===== config.mk =====
export PLATFORM = ihp-sg13g2
export DESIGN_NAME = stack_arbiter
export DESIGN_NICKNAME = d
export VERILOG_FILES = /design/src/rtl/stack_arb_pkg.sv /design/src/rtl/stack_arb_grant.sv /design/src/rtl/stack_arbiter.sv
export SDC_FILE = /design/constraint.sdc
export NUM_CORES = 1
export LEC_CHECK = 0
export BUFFER_PORTS_ARGS = -buffer_cell sg13g2_buf_2
export CAP_MARGIN = 20
export CORE_MARGIN = 22
export CORE_UTILIZATION = 50
export DETAILED_ROUTE_END_ITERATION = 6
export PLACE_DENSITY = 0.8
export SLEW_MARGIN = 20
export SYNTH_ARGS = -nofsm -noshare
export SYNTH_HDL_FRONTEND = slang
export SYNTH_SLANG_ARGS = --single-unit

===== constraint.sdc =====
create_clock -name clk -period 2.1 [get_ports clk]
set_clock_uncertainty 0.15 [all_clocks]
set_input_delay 0.63 -clock clk [delete_from_list [all_inputs] [get_ports clk]]
set_output_delay 0.63 -clock clk [all_outputs]
set_load 0.005 [all_outputs]

===== src/rtl/stack_arb_pkg.sv =====
// Shared types for the operand-stack arbiter: operation encodings and FSM states.
package stack_arb_pkg;

    typedef enum logic [1:0] {
        OP_ILL  = 2'b00,
        OP_PUSH = 2'b01,
        OP_POP  = 2'b10,
        OP_TOS  = 2'b11
    } op_e;

    typedef enum logic [1:0] {
        S_IDLE  = 2'b00,
        S_ISSUE = 2'b01,
        S_RESP  = 2'b10
    } state_e;

    // POP and TOS both return a value read from the stack.
    function automatic logic isRead(input op_e op);
        return (op == OP_POP) || (op == OP_TOS);
    endfunction

endpackage


===== src/rtl/stack_arb_grant.sv =====
// Two-way grant selection for the stack arbiter.
// Macro STACK_ARB_RR_EN selects round-robin (pointer toggles on every accept);
// otherwise requester 0 has fixed priority.
module stack_arb_grant (
    input  logic       clk,
    input  logic       rst_n,
    input  logic [1:0] valid_i,
    input  logic       accept_i,
    output logic       grant_o
);

`ifdef STACK_ARB_RR_EN
    logic ptr_q;
    logic ptr_d;

    // Pointer names the requester that wins a tie; flips after each accepted request.
    always_comb begin
        ptr_d = ptr_q;
        if (accept_i) begin
            ptr_d = ~ptr_q;
        end
    end

    // Pointer register, prefers requester 0 out of reset.
    always_ff @(posedge clk or negedge rst_n) begin
        if (!rst_n) begin
            ptr_q <= 1'b0;
        end else begin
            ptr_q <= ptr_d;
        end
    end

    // With both requesting the pointer decides; otherwise the lone requester wins.
    always_comb begin
        grant_o = valid_i[1];
        if (valid_i == 2'b11) begin
            grant_o = ptr_q;
        end
    end
`else
    logic unusedInputs;
    assign unusedInputs = ^{clk, rst_n, accept_i};

    // Fixed priority: requester 1 only wins when requester 0 is idle.
    always_comb begin
        grant_o = valid_i[1] & ~valid_i[0];
    end
`endif

endmodule


===== src/rtl/stack_arbiter.sv =====
// Shares the hardware operand stack between the control unit (requester 0) and
// the debug/interrupt port (requester 1). One PUSH/POP/TOS transaction at a time,
// occupancy tracking, and error responses for overflow/underflow/illegal ops.
// Macro STACK_ARB_RR_EN enables round-robin arbitration (see stack_arb_grant).
module stack_arbiter
    import stack_arb_pkg::*;
#(
    parameter int WIDTH = 8,
    parameter int DEPTH = 7
) (
    input  logic               clk,
    input  logic               rst_n,
    input  logic [1:0]         req_valid,
    output logic [1:0]         req_ready,
    input  logic [3:0]         req_op,
    input  logic [2*WIDTH-1:0] req_data,
    output logic               rsp_valid,
    input  logic               rsp_ready,
    output logic               rsp_id,
    output logic [WIDTH-1:0]   rsp_data,
    output logic               rsp_err,
    output logic               stk_push,
    output logic               stk_pop,
    output logic               stk_tos,
    output logic [WIDTH-1:0]   stk_din,
    input  logic [WIDTH-1:0]   stk_dout,
    output logic [DEPTH:0]     count,
    output logic               full,
    output logic               empty
);

    localparam int              CAP_INT = 2 ** DEPTH;
    localparam logic [DEPTH:0]  CAP     = CAP_INT[DEPTH:0];
    localparam logic [DEPTH:0]  ONE     = {{DEPTH{1'b0}}, 1'b1};

    state_e             state_q, state_d;
    op_e                op_q, op_d;
    logic [WIDTH-1:0]   data_q, data_d;
    logic               id_q, id_d;
    logic               err_q, err_d;
    logic [DEPTH:0]     count_q, count_d;
    logic [WIDTH-1:0]   hold_q, hold_d;
    logic               first_q, first_d;

    logic               grant;
    logic               accept;
    op_e                gOp;
    logic [WIDTH-1:0]   gData;
    logic               gErr;

    assign accept = (state_q == S_IDLE) && (|req_valid);
    assign gOp    = op_e'(grant ? req_op[3:2] : req_op[1:0]);
    assign gData  = grant ? req_data[2*WIDTH-1:WIDTH] : req_data[WIDTH-1:0];

    assign count  = count_q;
    assign full   = (count_q == CAP);
    assign empty  = (count_q == '0);

    // A request is rejected up front so the stack is never touched when it would misbehave.
    assign gErr = (gOp == OP_ILL) || ((gOp == OP_PUSH) && full) || (isRead(gOp) && empty);

    stack_arb_grant u_grant (
        .clk      (clk),
        .rst_n    (rst_n),
        .valid_i  (req_valid),
        .accept_i (accept),
        .grant_o  (grant)
    );

    // Response outputs; read data comes straight from the stack in the first RESP
    // cycle and from the hold register afterwards.
    assign rsp_valid = (state_q == S_RESP);
    assign rsp_id    = rsp_valid & id_q;
    assign rsp_err   = rsp_valid & err_q;
    assign rsp_data  = (rsp_valid && !err_q && isRead(op_q)) ? (first_q ? stk_dout : hold_q) : '0;

    // Next-state, strobe and handshake decode for the IDLE -> ISSUE -> RESP sequence.
    always_comb begin
        state_d   = state_q;
        op_d      = op_q;
        data_d    = data_q;
        id_d      = id_q;
        err_d     = err_q;
        count_d   = count_q;
        hold_d    = hold_q;
        first_d   = 1'b0;
        req_ready = 2'b00;
        stk_push  = 1'b0;
        stk_pop   = 1'b0;
        stk_tos   = 1'b0;
        stk_din   = '0;
        case (state_q)
            S_IDLE: begin
                if (|req_valid) begin
                    req_ready[grant] = 1'b1;
                    op_d    = gOp;
                    data_d  = gData;
                    id_d    = grant;
                    err_d   = gErr;
                    state_d = gErr ? S_RESP : S_ISSUE;
                end
            end
            S_ISSUE: begin
                stk_din = data_q;
                case (op_q)
                    OP_PUSH: begin
                        stk_push = 1'b1;
                        count_d  = count_q + ONE;
                    end
                    OP_POP: begin
                        stk_pop = 1'b1;
                        count_d = count_q - ONE;
                    end
                    OP_TOS:  stk_tos = 1'b1;
                    default: ;
                endcase
                first_d = 1'b1;
                state_d = S_RESP;
            end
            S_RESP: begin
                if (first_q) begin
                    hold_d = stk_dout;
                end
                if (rsp_ready) begin
                    state_d = S_IDLE;
                end
            end
            default: state_d = S_IDLE;
        endcase
    end

    // State, transaction latch, occupancy and response hold registers.
    always_ff @(posedge clk or negedge rst_n) begin
        if (!rst_n) begin
            state_q <= S_IDLE;
            op_q    <= OP_ILL;
            data_q  <= '0;
            id_q    <= 1'b0;
            err_q   <= 1'b0;
            count_q <= '0;
            hold_q  <= '0;
            first_q <= 1'b0;
        end else begin
            state_q <= state_d;
            op_q    <= op_d;
            data_q  <= data_d;
            id_q    <= id_d;
            err_q   <= err_d;
            count_q <= count_d;
            hold_q  <= hold_d;
            first_q <= first_d;
        end
    end

endmodule


==> results of run 1 <==
-- stage by stage --
stage / utilization [%] / instance area [um^2] / setup WS [ns] / instances
final: 65.8 / 3940 / 0.160 / 260
after detailed placement: 63.5 / 3800 / 0.298 / 250
after floorplan: - / 3180 / 0.259 / 178
after CTS: 65.8 / 3940 / 0.144 / 260
after global routing: 65.8 / 3940 / 0.0394 / 260
after global placement: 63.5 / 3800 / 0.334 / 250
-- sequential cells by signal, summed over array words and instances, names as in the netlist --
signal   cells
count        8
data_q       8
hold_q       8
op_q         2
state_q      2
err_q        1
first_q      1
id_q         1
-- synth_stat cells --
master	count
dfrbpq_1	31
inv_1	8
xnor2_1	5
o21ai_1	2
mux4_1	1
buf_2	1
a221oi_1	2
nand4_1	6
nor2_1	15
nand3_1	3
nor2b_1	11
nor2_2	1
buf_1	4
and3_1	3
and2_1	14
a21o_1	1
a21oi_1	16
xor2_1	3
nor3_1	3
nor2b_2	2
a22oi_1	2
nand2_1	5
mux2_1	28
buf_8	1
inv_2	2
nand2_2	1
nand2b_1	5
nor3_2	1
and4_1	1
-- cell families (layout without fill, tap and decap cells) --
| family | after synthesis | count (layout) | synth area share [%] |
|---|---|---|---|
| and+or+nand+nor | 71 | 71 | 20.5 |
| DFF | 31 | 31 | 47.7 |
| muxes | 29 | 29 | 17.2 |
| AOI/OAI and AO/OA | 23 | 23 | 7.13 |
| buffers and inverters | 16 | 98 | 3.77 |
| xor gates and xnor gates | 8 | 8 | 3.65 |
-- power groups by stage --
stage          registers (uW)  logic [uW]  clock network, uW
6_report                 1320         774                286
5_1_grt                  1350         869                318
4_1_cts                  1330         787                291
3_5_place_dp             1330         783                  0
3_3_place_gp             1330         774                  0
2_1_floorplan            1310         529                  0
-- worst paths after layout --
check,endpoint,slack [ns],depth (start not counted)
setup / recovery,rsp_data[4],0.16,5
setup reg to reg,count[6],0.84,5
hold reg to reg,count[6],0.15,1
max in group asynchronous,count[4],1.02,2
min in group asynchronous,data_q[5],0.48,1
hold / removal,count[6],0.15,1
-- area by class of cell --
| type | instances | area [um^2] | area share, % |
|---|---|---|---|
| Inverter | 10 | 58.1 | 1.47 |
| Clock buffer | 9 | 131 | 3.31 |
| Clock inverter | 1 | 5.44 | 0.138 |
| Sequential cell | 31 | 1520 | 38.5 |
| Multi-Input combinational cell | 131 | 1540 | 39.1 |
| Timing Repair Buffer | 78 | 686 | 17.4 |
-- routing by layer --
layer   part of all wire (%)  vias up  wire length (um)
Metal5                     0        -                 0
Metal4                  0.50        0                32
Metal3                    49       11              3150
Metal2                    51      650              3260
Metal1                     -      805                 -
==> results_dict.tcl, run 1 <==
set metrics [dict create \
    final_nets 294 \
    antenna_found_initial 0 \
    endpoint_kind "output pin" \
    ir_worst_vdd_uv 4540 \
    metal2_usage_pct 14.2 \
    grt.busiest_layer "Metal2" \
    drtIter0Drc 62 \
    cts_max_level 3 \
    layout_common_cells "buf_2, dfrbpq_1, mux2_1" \
    grt_pass1_wl_um 10300 \
    regToRegStartpoint "count[0]" \
    gp_congestion 0.562 \
    synth_largest_area_cell "dfrbpq_1" \
    worstPathCellList "inv_2, nor2_2, nand3_1, nor2_1, buf_2" \
    p_clk_share_pct 12.0 \
    swShare_pct 25.9 \
    die_area_mm2 0.0153 \
    setup_viol 0 \
    die_width_um 124 \
    synth-seq-cells 31 \
    post-cts-setup-buffers 0 \
    grt_pass1_vias 1607 \
    cts_buffer_depth 2 \
    start_kind "flop" \
    viasPerCell 5.64 \
    cp.arrival_ns 1.16 \
    drv_slew 0 \
    synth_cell_types 29 \
    ctsHoldBuffers 0 \
    slowest_delay_ns 0.33 \
    syn_avg_cell_area_um2 17.9 \
    status "completed" \
    critPathTopFamily "simple AND/OR/NAND/NOR gates" \
    cts_resized 0 \
    rows 20 \
    grt_usage_pct 6.08 \
    worstSkewPairLatency_ns 0.22 \
    power.density_mw_per_mm2 605 \
    syn2layout_area_growth_pct 23.9 \
    fp.dieH_um 124 \
    ios 67 \
    min-delay-start "count[6]" \
    combinationalPowerShare_pct 32.5 \
    drive_gt1_share_pct 31.5 \
    io_buffers 66 \
    clock.fmax_ghz 0.516 \
    synthCells 178 \
    hold_viol 0 \
    worst-path-max-fanout 8 \
    cp_slowest_cell "nand3_1" \
    wl_um 6440 \
    hpwlAfterDp_um 5270 \
    netlist_top_cells_area "dfrbpq_1, mux2_1, a21oi_1, and2_1, nor2_1" \
    rsz0062_at_grt "no" \
    grtUsagemetal4_pct 0 \
    tap-cell-count 0 \
    diodes 0 \
    grt_max_degree 9 \
    wl_per_cell_um 24.8 \
    worstSetupPathType "reg -> out" \
    syn-num-nets 211 \
    drv_fanout 0 \
    initial_core_util_pct 53.1 \
    seq_power_share_pct 55.5 \
    final_common_cell "buf_2" \
    nFillCells 294 \
    seq_area_frac_synth_pct 47.7 \
    cp_data_required_time_ns 1.32 \
    synth_top_area_share_pct 47.7 \
    cts_sinks 31 \
    route.vias.total 1466 \
    relSlewSlack_pct 86.4 \
    drtPass1Iterations 4 \
    power.total_uw 2380 \
    tightest_slew_ns 0.341 \
    synthesis.area_mm2 0.00318 \
    tns_ns 0 \
    core-area_mm2 0.00599 \
    cts_tree "built" \
    fin_crit_sh_pct 92.4 \
    p_switching_uw 617 \
    worstSetupStartpoint "state_q[1]" \
    crit_buf_inv 2 \
    synth_warnings 1 \
    period_needed_ns 1.94 \
    numCtsBuffers 9 \
    min_path_type "reg -> reg" \
    grtUsagemetal3_pct 10.5 \
    drtAntennaViolNets 0 \
    fin_hold_ws_ns 0.145 \
    drc 0 \
    clkTransAtPathRegs_ns 0.04 \
    grt.overflow.total 0 \
    max_cap_viol_count 0 \
    p_leak_uw 0.155 \
    intPower_uw 1770 \
    root_buffer "buf_4" \
]
Power figures use the tool's default switching activity.
==> inputs of run 2 (changes only) <==
--- a/config.mk
+++ b/config.mk
@@ -5,6 +5,7 @@
 export SDC_FILE = /design/constraint.sdc
 export NUM_CORES = 1
 export LEC_CHECK = 0
+export ABC_AREA = 1
 export BUFFER_PORTS_ARGS = -buffer_cell sg13g2_buf_2
 export CAP_MARGIN = 20
 export CORE_MARGIN = 22
==> run 2 against run 1 <==
Combinational power rose by 18%. Register-to-register slack got worse by 0.25 ns. Highest routed layer unchanged. First-iteration DRC count rose by 31%.
==> results_dict.tcl, run 2 <==
set metrics [dict create \
    status "completed" \
    drtPass1Iterations 4 \
    synthCells 229 \
    endpoint_kind "output pin" \
    metal2_length_um 3420 \
    dp_cells 303 \
    cp_slowest_cell "nor4_1" \
    grt_max_degree 9 \
    ff_latch_area_mm2 0.00152 \
    drtIter0Drc 81 \
    final_cells 314 \
    cts_sinks 31 \
    grt_pass1_wl_um 10900 \
    ctsHoldBuffers 0 \
    drc 0 \
    tightest_slew_ns 0.227 \
    root_buffer "buf_4" \
    synth_warnings 1 \
    clkTransAtPathRegs_ns 0.04 \
    final_common_cell "buf_2" \
    cp.arrival_ns 1.12 \
    synth_comb_area_leader "simple AND/OR/NAND/NOR gates" \
    synthSimpleGateAreaFrac_pct 25.8 \
    die_width_um 124 \
    synth_xor_area_share_pct 4.08 \
    gp_congestion 0.554 \
    wl_per_cell_um 22.0 \
    setup_viol 0 \
    drv_fanout 0 \
    relSlewSlack_pct 90.9 \
    numCtsBuffers 9 \
    synth.area.mux_share_pct 0 \
    p_leak_uw 0.148 \
    cts_tree "built" \
    route.metal3.wl_um 3340 \
    netlist_top_cells_area "dfrbpq_1, o21ai_1, nor2_1, a21oi_1, nand2_1" \
    min_path_type "reg -> reg" \
    place_ws_ns 0.214 \
    antenna_found_initial 0 \
    synth.most_common_cell "nor2_1" \
    worstSkewPairLatency_ns 0.22 \
    synth_compound_area_share_pct 15.8 \
    synth_cell_types 26 \
    setup_slack_ns 0.205 \
    cts_resized 0 \
    cts_buffer_depth 2 \
    worstSetupPathType "reg -> out" \
    multi_input_area_mm2 0.00146 \
    layout_common_cells "buf_2, nor2_1, o21ai_1" \
    rsz0062_at_grt "no" \
    core-area_mm2 0.00602 \
    grt_pass1_vias 1762 \
    fin_crit_sh_pct 90.2 \
    synth_largest_area_cell "dfrbpq_1" \
    utilization_pct 66.4 \
    io_buffers 66 \
    synth_common_cells "nor2_1, o21ai_1, dfrbpq_1" \
    grt.overflow.total 0 \
    synth-main-ff-cell "dfrbpq_1" \
    syn2layout_area_growth_pct 25.0 \
    reg2reg_slack_ns 0.59 \
    path_common_cell "inv_1" \
    drv_slew 0 \
    viasPerCell 5.37 \
    ios 67 \
    nFillCells 321 \
    tns_ns 0 \
    initial_core_util_pct 53.1 \
    power.density_mw_per_mm2 618 \
    wl_metal4_um 146 \
    post-cts-setup-buffers 0 \
    max_cap_viol_count 0 \
    cp_data_required_time_ns 1.32 \
    rows 20 \
    slowest_delay_ns 0.20 \
    diodes 0 \
    start_kind "flop" \
    route.vias.total 1686 \
    synthesis.area_mm2 0.00320 \
    synth-seq-cells 31 \
    grt_usage_pct 6.52 \
    wl_um 6910 \
    syn-num-nets 262 \
    seq_area_frac_synth_pct 47.5 \
    period_needed_ns 1.90 \
    hold_viol 0 \
    syn_avg_cell_area_um2 14.0 \
    tap-cell-count 0 \
    drtAntennaViolNets 0 \
    cts_max_level 3 \
    fp.dieH_um 124 \
    ir_worst_vdd_uv 7720 \
    worst-path-max-fanout 4 \
    die_area_mm2 0.0154 \
    drive_gt1_share_pct 27.1 \
    final_nets 348 \
    hpwlAfterDp_um 5600 \
    clock.fmax_ghz 0.528 \
    synth_top_area_share_pct 47.5 \
    worstPathCellList "inv_1, nand4_1, nor4_1, nand2_1, inv_1, buf_2" \
]
-- run 2: cell count changes after synthesis, moves of 14 or more --
cell     change
o21ai_1     +32
and2_1      -14
inv_1       +16
mux2_1      -28
nand2_1     +15
nor2_1      +25
-- run 2: path summary, 6_finish.rpt --
check | startpoint | to | depth (start not counted)
worst max-delay path | count[5] | full | 6
worst min-delay path | data_q[2] | data_q[2] | 2
worst max register to register | op_q[0] | count[6] | 11
worst min register to register | data_q[2] | data_q[2] | 2
max in group asynchronous | rst_n | data_q[5] | 2
min in group asynchronous | rst_n | data_q[3] | 1
-- run 2: worst max-delay path, delay by kind of cell, from the launching register on --
| family | cells | cell delay, ns |
|---|---|---|
| simple gates | 3 | 0.49 |
| flops | 1 | 0.19 |
| buf+inv | 3 | 0.22 |
-- run 2: routing by layer --
metal	vias up	GRT usage [%]	part of all wire, %
Metal1	926	-	-
Metal2	727	16.0	50
Metal3	33	10.7	48
Metal4	0	0	2.1
Metal5	-	0	0
-- run 2: cell families (layout without fill, tap and decap cells) --
group / Yosys count / in the layout
XOR/XNOR: 9 / 9
AO/OA/AOI/OAI: 54 / 54
flip-flops: 31 / 31
buffers and inverters: 35 / 120
AND/OR/NAND/NOR: 100 / 100
-- run 2: area by class of cell --
cell class / count / area share [%]
clock buffer: 9 / 3.27
clock inverter: 1 / 0.136
inverter: 26 / 3.72
multi-input combinational: 163 / 36.5
sequential: 31 / 38.0
timing repair buffer: 84 / 18.4
-- run 2: where the power goes --
group / total, uW / internal [uW] / switching [uW]
logic: 917 / 414 / 503
clock network: 293 / 158 / 135
registers: 1260 / 1140 / 116
-- run 2: metrics by stage --
| stage | area (um^2) | total power [uW] | hold slack (ns) |
|---|---|---|---|
| after global placement | 3850 | 2160 | 0.125 |
| after detailed placement | 3850 | 2180 | 0.131 |
| after CTS | 3980 | 2480 | 0.142 |
| final | 4000 | 2470 | 0.139 |
| after global routing | 4000 | 2660 | 0.156 |
| after floorplan | 3200 | 1860 | 0.116 |
==> inputs of run 3 (changes only) <==
--- a/config.mk
+++ b/config.mk
@@ -6,12 +6,11 @@
 export NUM_CORES = 1
 export LEC_CHECK = 0
 export ABC_AREA = 1
-export BUFFER_PORTS_ARGS = -buffer_cell sg13g2_buf_2
 export CAP_MARGIN = 20
 export CORE_MARGIN = 22
-export CORE_UTILIZATION = 50
+export CORE_UTILIZATION = 25
 export DETAILED_ROUTE_END_ITERATION = 6
-export PLACE_DENSITY = 0.8
+export DONT_BUFFER_PORTS = 1
 export SLEW_MARGIN = 20
 export SYNTH_ARGS = -nofsm -noshare
 export SYNTH_HDL_FRONTEND = slang
==> run 3 against run 2 <==
Wire length grew 4.6%. Flip-flop and latch count did not move. Clock power up 3%. Design area is 16% lower. Count of clock-buffer cells in the layout did not move. Critical path depth down 1. Highest routed layer unchanged. First-iteration DRC count fell by 54%. Core utilization down 39 points. Worst setup slack lost 0.0035 ns. Critical endpoint is now empty. Combinational power fell by 16%. Fmax decreased by 0.18%. Global-route usage shrank 2.3 points.
==> results_dict.tcl, run 3 (synthesis gave the netlist of run 2 again) <==
set metrics [dict create \
    status "completed" \
    drtPass1Iterations 4 \
    cp_data_required_time_ns 1.32 \
    worstSetupEndpoint "empty" \
    reg2reg_to "count[6]" \
    fp.dieH_um 157 \
    clkTransAtPathRegs_ns 0.04 \
    drv_slew 0 \
    worstPathCellList "inv_1, nand4_1, nor4_1, nand2_1, inv_1" \
    path_common_cell "inv_1" \
    fin_crit_sh_pct 90.4 \
    numCtsBuffers 9 \
    dp_cells 232 \
    hpwlAfterDp_um 5860 \
    grt_pass1_vias 1591 \
    p_leak_uw 0.571 \
    place_ws_ns 0.265 \
    wl_per_cell_um 29.8 \
    drtAntennaViolNets 0 \
    die_area_mm2 0.0247 \
    drtIter0Drc 37 \
    post-cts-setup-buffers 0 \
    viasPerCell 5.96 \
    final_common_cell "nor2_1" \
    grt_max_degree 32 \
    worstSetupPathType "reg -> out" \
    wl_um 7220 \
    ctsHoldBuffers 0 \
    cts_tree "built" \
    reg2reg_slack_ns 0.59 \
    gp_congestion 0.548 \
    final_cells 242 \
    ios 67 \
    grt_pass1_wl_um 10700 \
    drc 0 \
    regToRegStartpoint "op_q[0]" \
    core-area_mm2 0.0124 \
    cts_sinks 31 \
    cts_max_level 3 \
    cts_resized 0 \
    worstSkewPairLatency_ns 0.22 \
    cp_slowest_cell "nor4_1" \
    final_nets 276 \
    power.total_uw 2340 \
    die_width_um 157 \
    endpoint_kind "output pin" \
    rr_worst_depth 11 \
    setup_viol 0 \
    layout_common_cells "nor2_1, o21ai_1, dfrbpq_1" \
    grt.overflow.total 0 \
    power.density_mw_per_mm2 700 \
    diodes 0 \
    relSlewSlack_pct 89.8 \
    min_path_type "reg -> reg" \
    rsz0062_at_grt "no" \
    drive_gt1_share_pct 7.44 \
    cts_buffer_depth 2 \
    min-delay-start "data_q[1]" \
    hold_viol 0 \
    tap-cell-count 0 \
    slowest_delay_ns 0.22 \
    syn2layout_area_growth_pct 4.71 \
    period_needed_ns 1.90 \
    cp.arrival_ns 1.12 \
    initial_core_util_pct 25.9 \
    tns_ns 0 \
    max_cap_viol_count 0 \
    worst-path-max-fanout 4 \
    root_buffer "buf_4" \
    route.vias.total 1442 \
    clock.fmax_ghz 0.527 \
    io_buffers 0 \
    antenna_found_initial 0 \
    tightest_slew_ns 0.255 \
    drv_fanout 0 \
    grt_usage_pct 4.20 \
    setup_slack_ns 0.201 \
    start_kind "flop" \
    ir_worst_vdd_uv 2530 \
    rows 29 \
    worstSetupStartpoint "count[5]" \
]
[run 3: worst min path at each step]
stage | endpoint | cells past startpoint
2_1_floorplan | data_q[0] | 2
3_3_place_gp | data_q[6] | 2
3_5_place_dp | data_q[1] | 2
4_1_cts | data_q[1] | 2
5_1_grt | data_q[0] | 2
6_report | data_q[1] | 2
[run 3: where the power goes]
part,switching (uW),total [uW],internal [uW]
clock,143,302,158
combinational,467,770,303
sequential,128,1270,1140
total,738,2340,1610
[run 3: worst max-delay path, delay by kind of cell (launching register included)]
family | cells | cell delay, ns
simple gates | 3 | 0.52
flops | 1 | 0.20
buf+inv | 2 | 0.18
[run 3: metal layers]
layer	vias to the layer above	global-route usage (%)	wire [um]
Metal5	-	0	0
Metal4	0	0	52
Metal3	6	7.19	3430
Metal2	651	9.91	3740
Metal1	785	-	-
[run 3: area by class of cell]
type	instances	area, um^2
flip-flops and latches	31	1520
repair buffers	12	87.1
fillers	869	9020
clock inverters	1	5.44
inverters	26	149
clock buffers	9	131
multi-input cells	163	1460
[run 3: through the flow]
stage               util, %  hold WS (ns)  cell area [um^2]
CTS                    27.1         0.143              3350
global route           27.1         0.152              3350
detailed placement     26.0         0.132              3210
floorplan                 -         0.116              3200
global placement       26.0         0.127              3210
finish                 27.1         0.137              3350
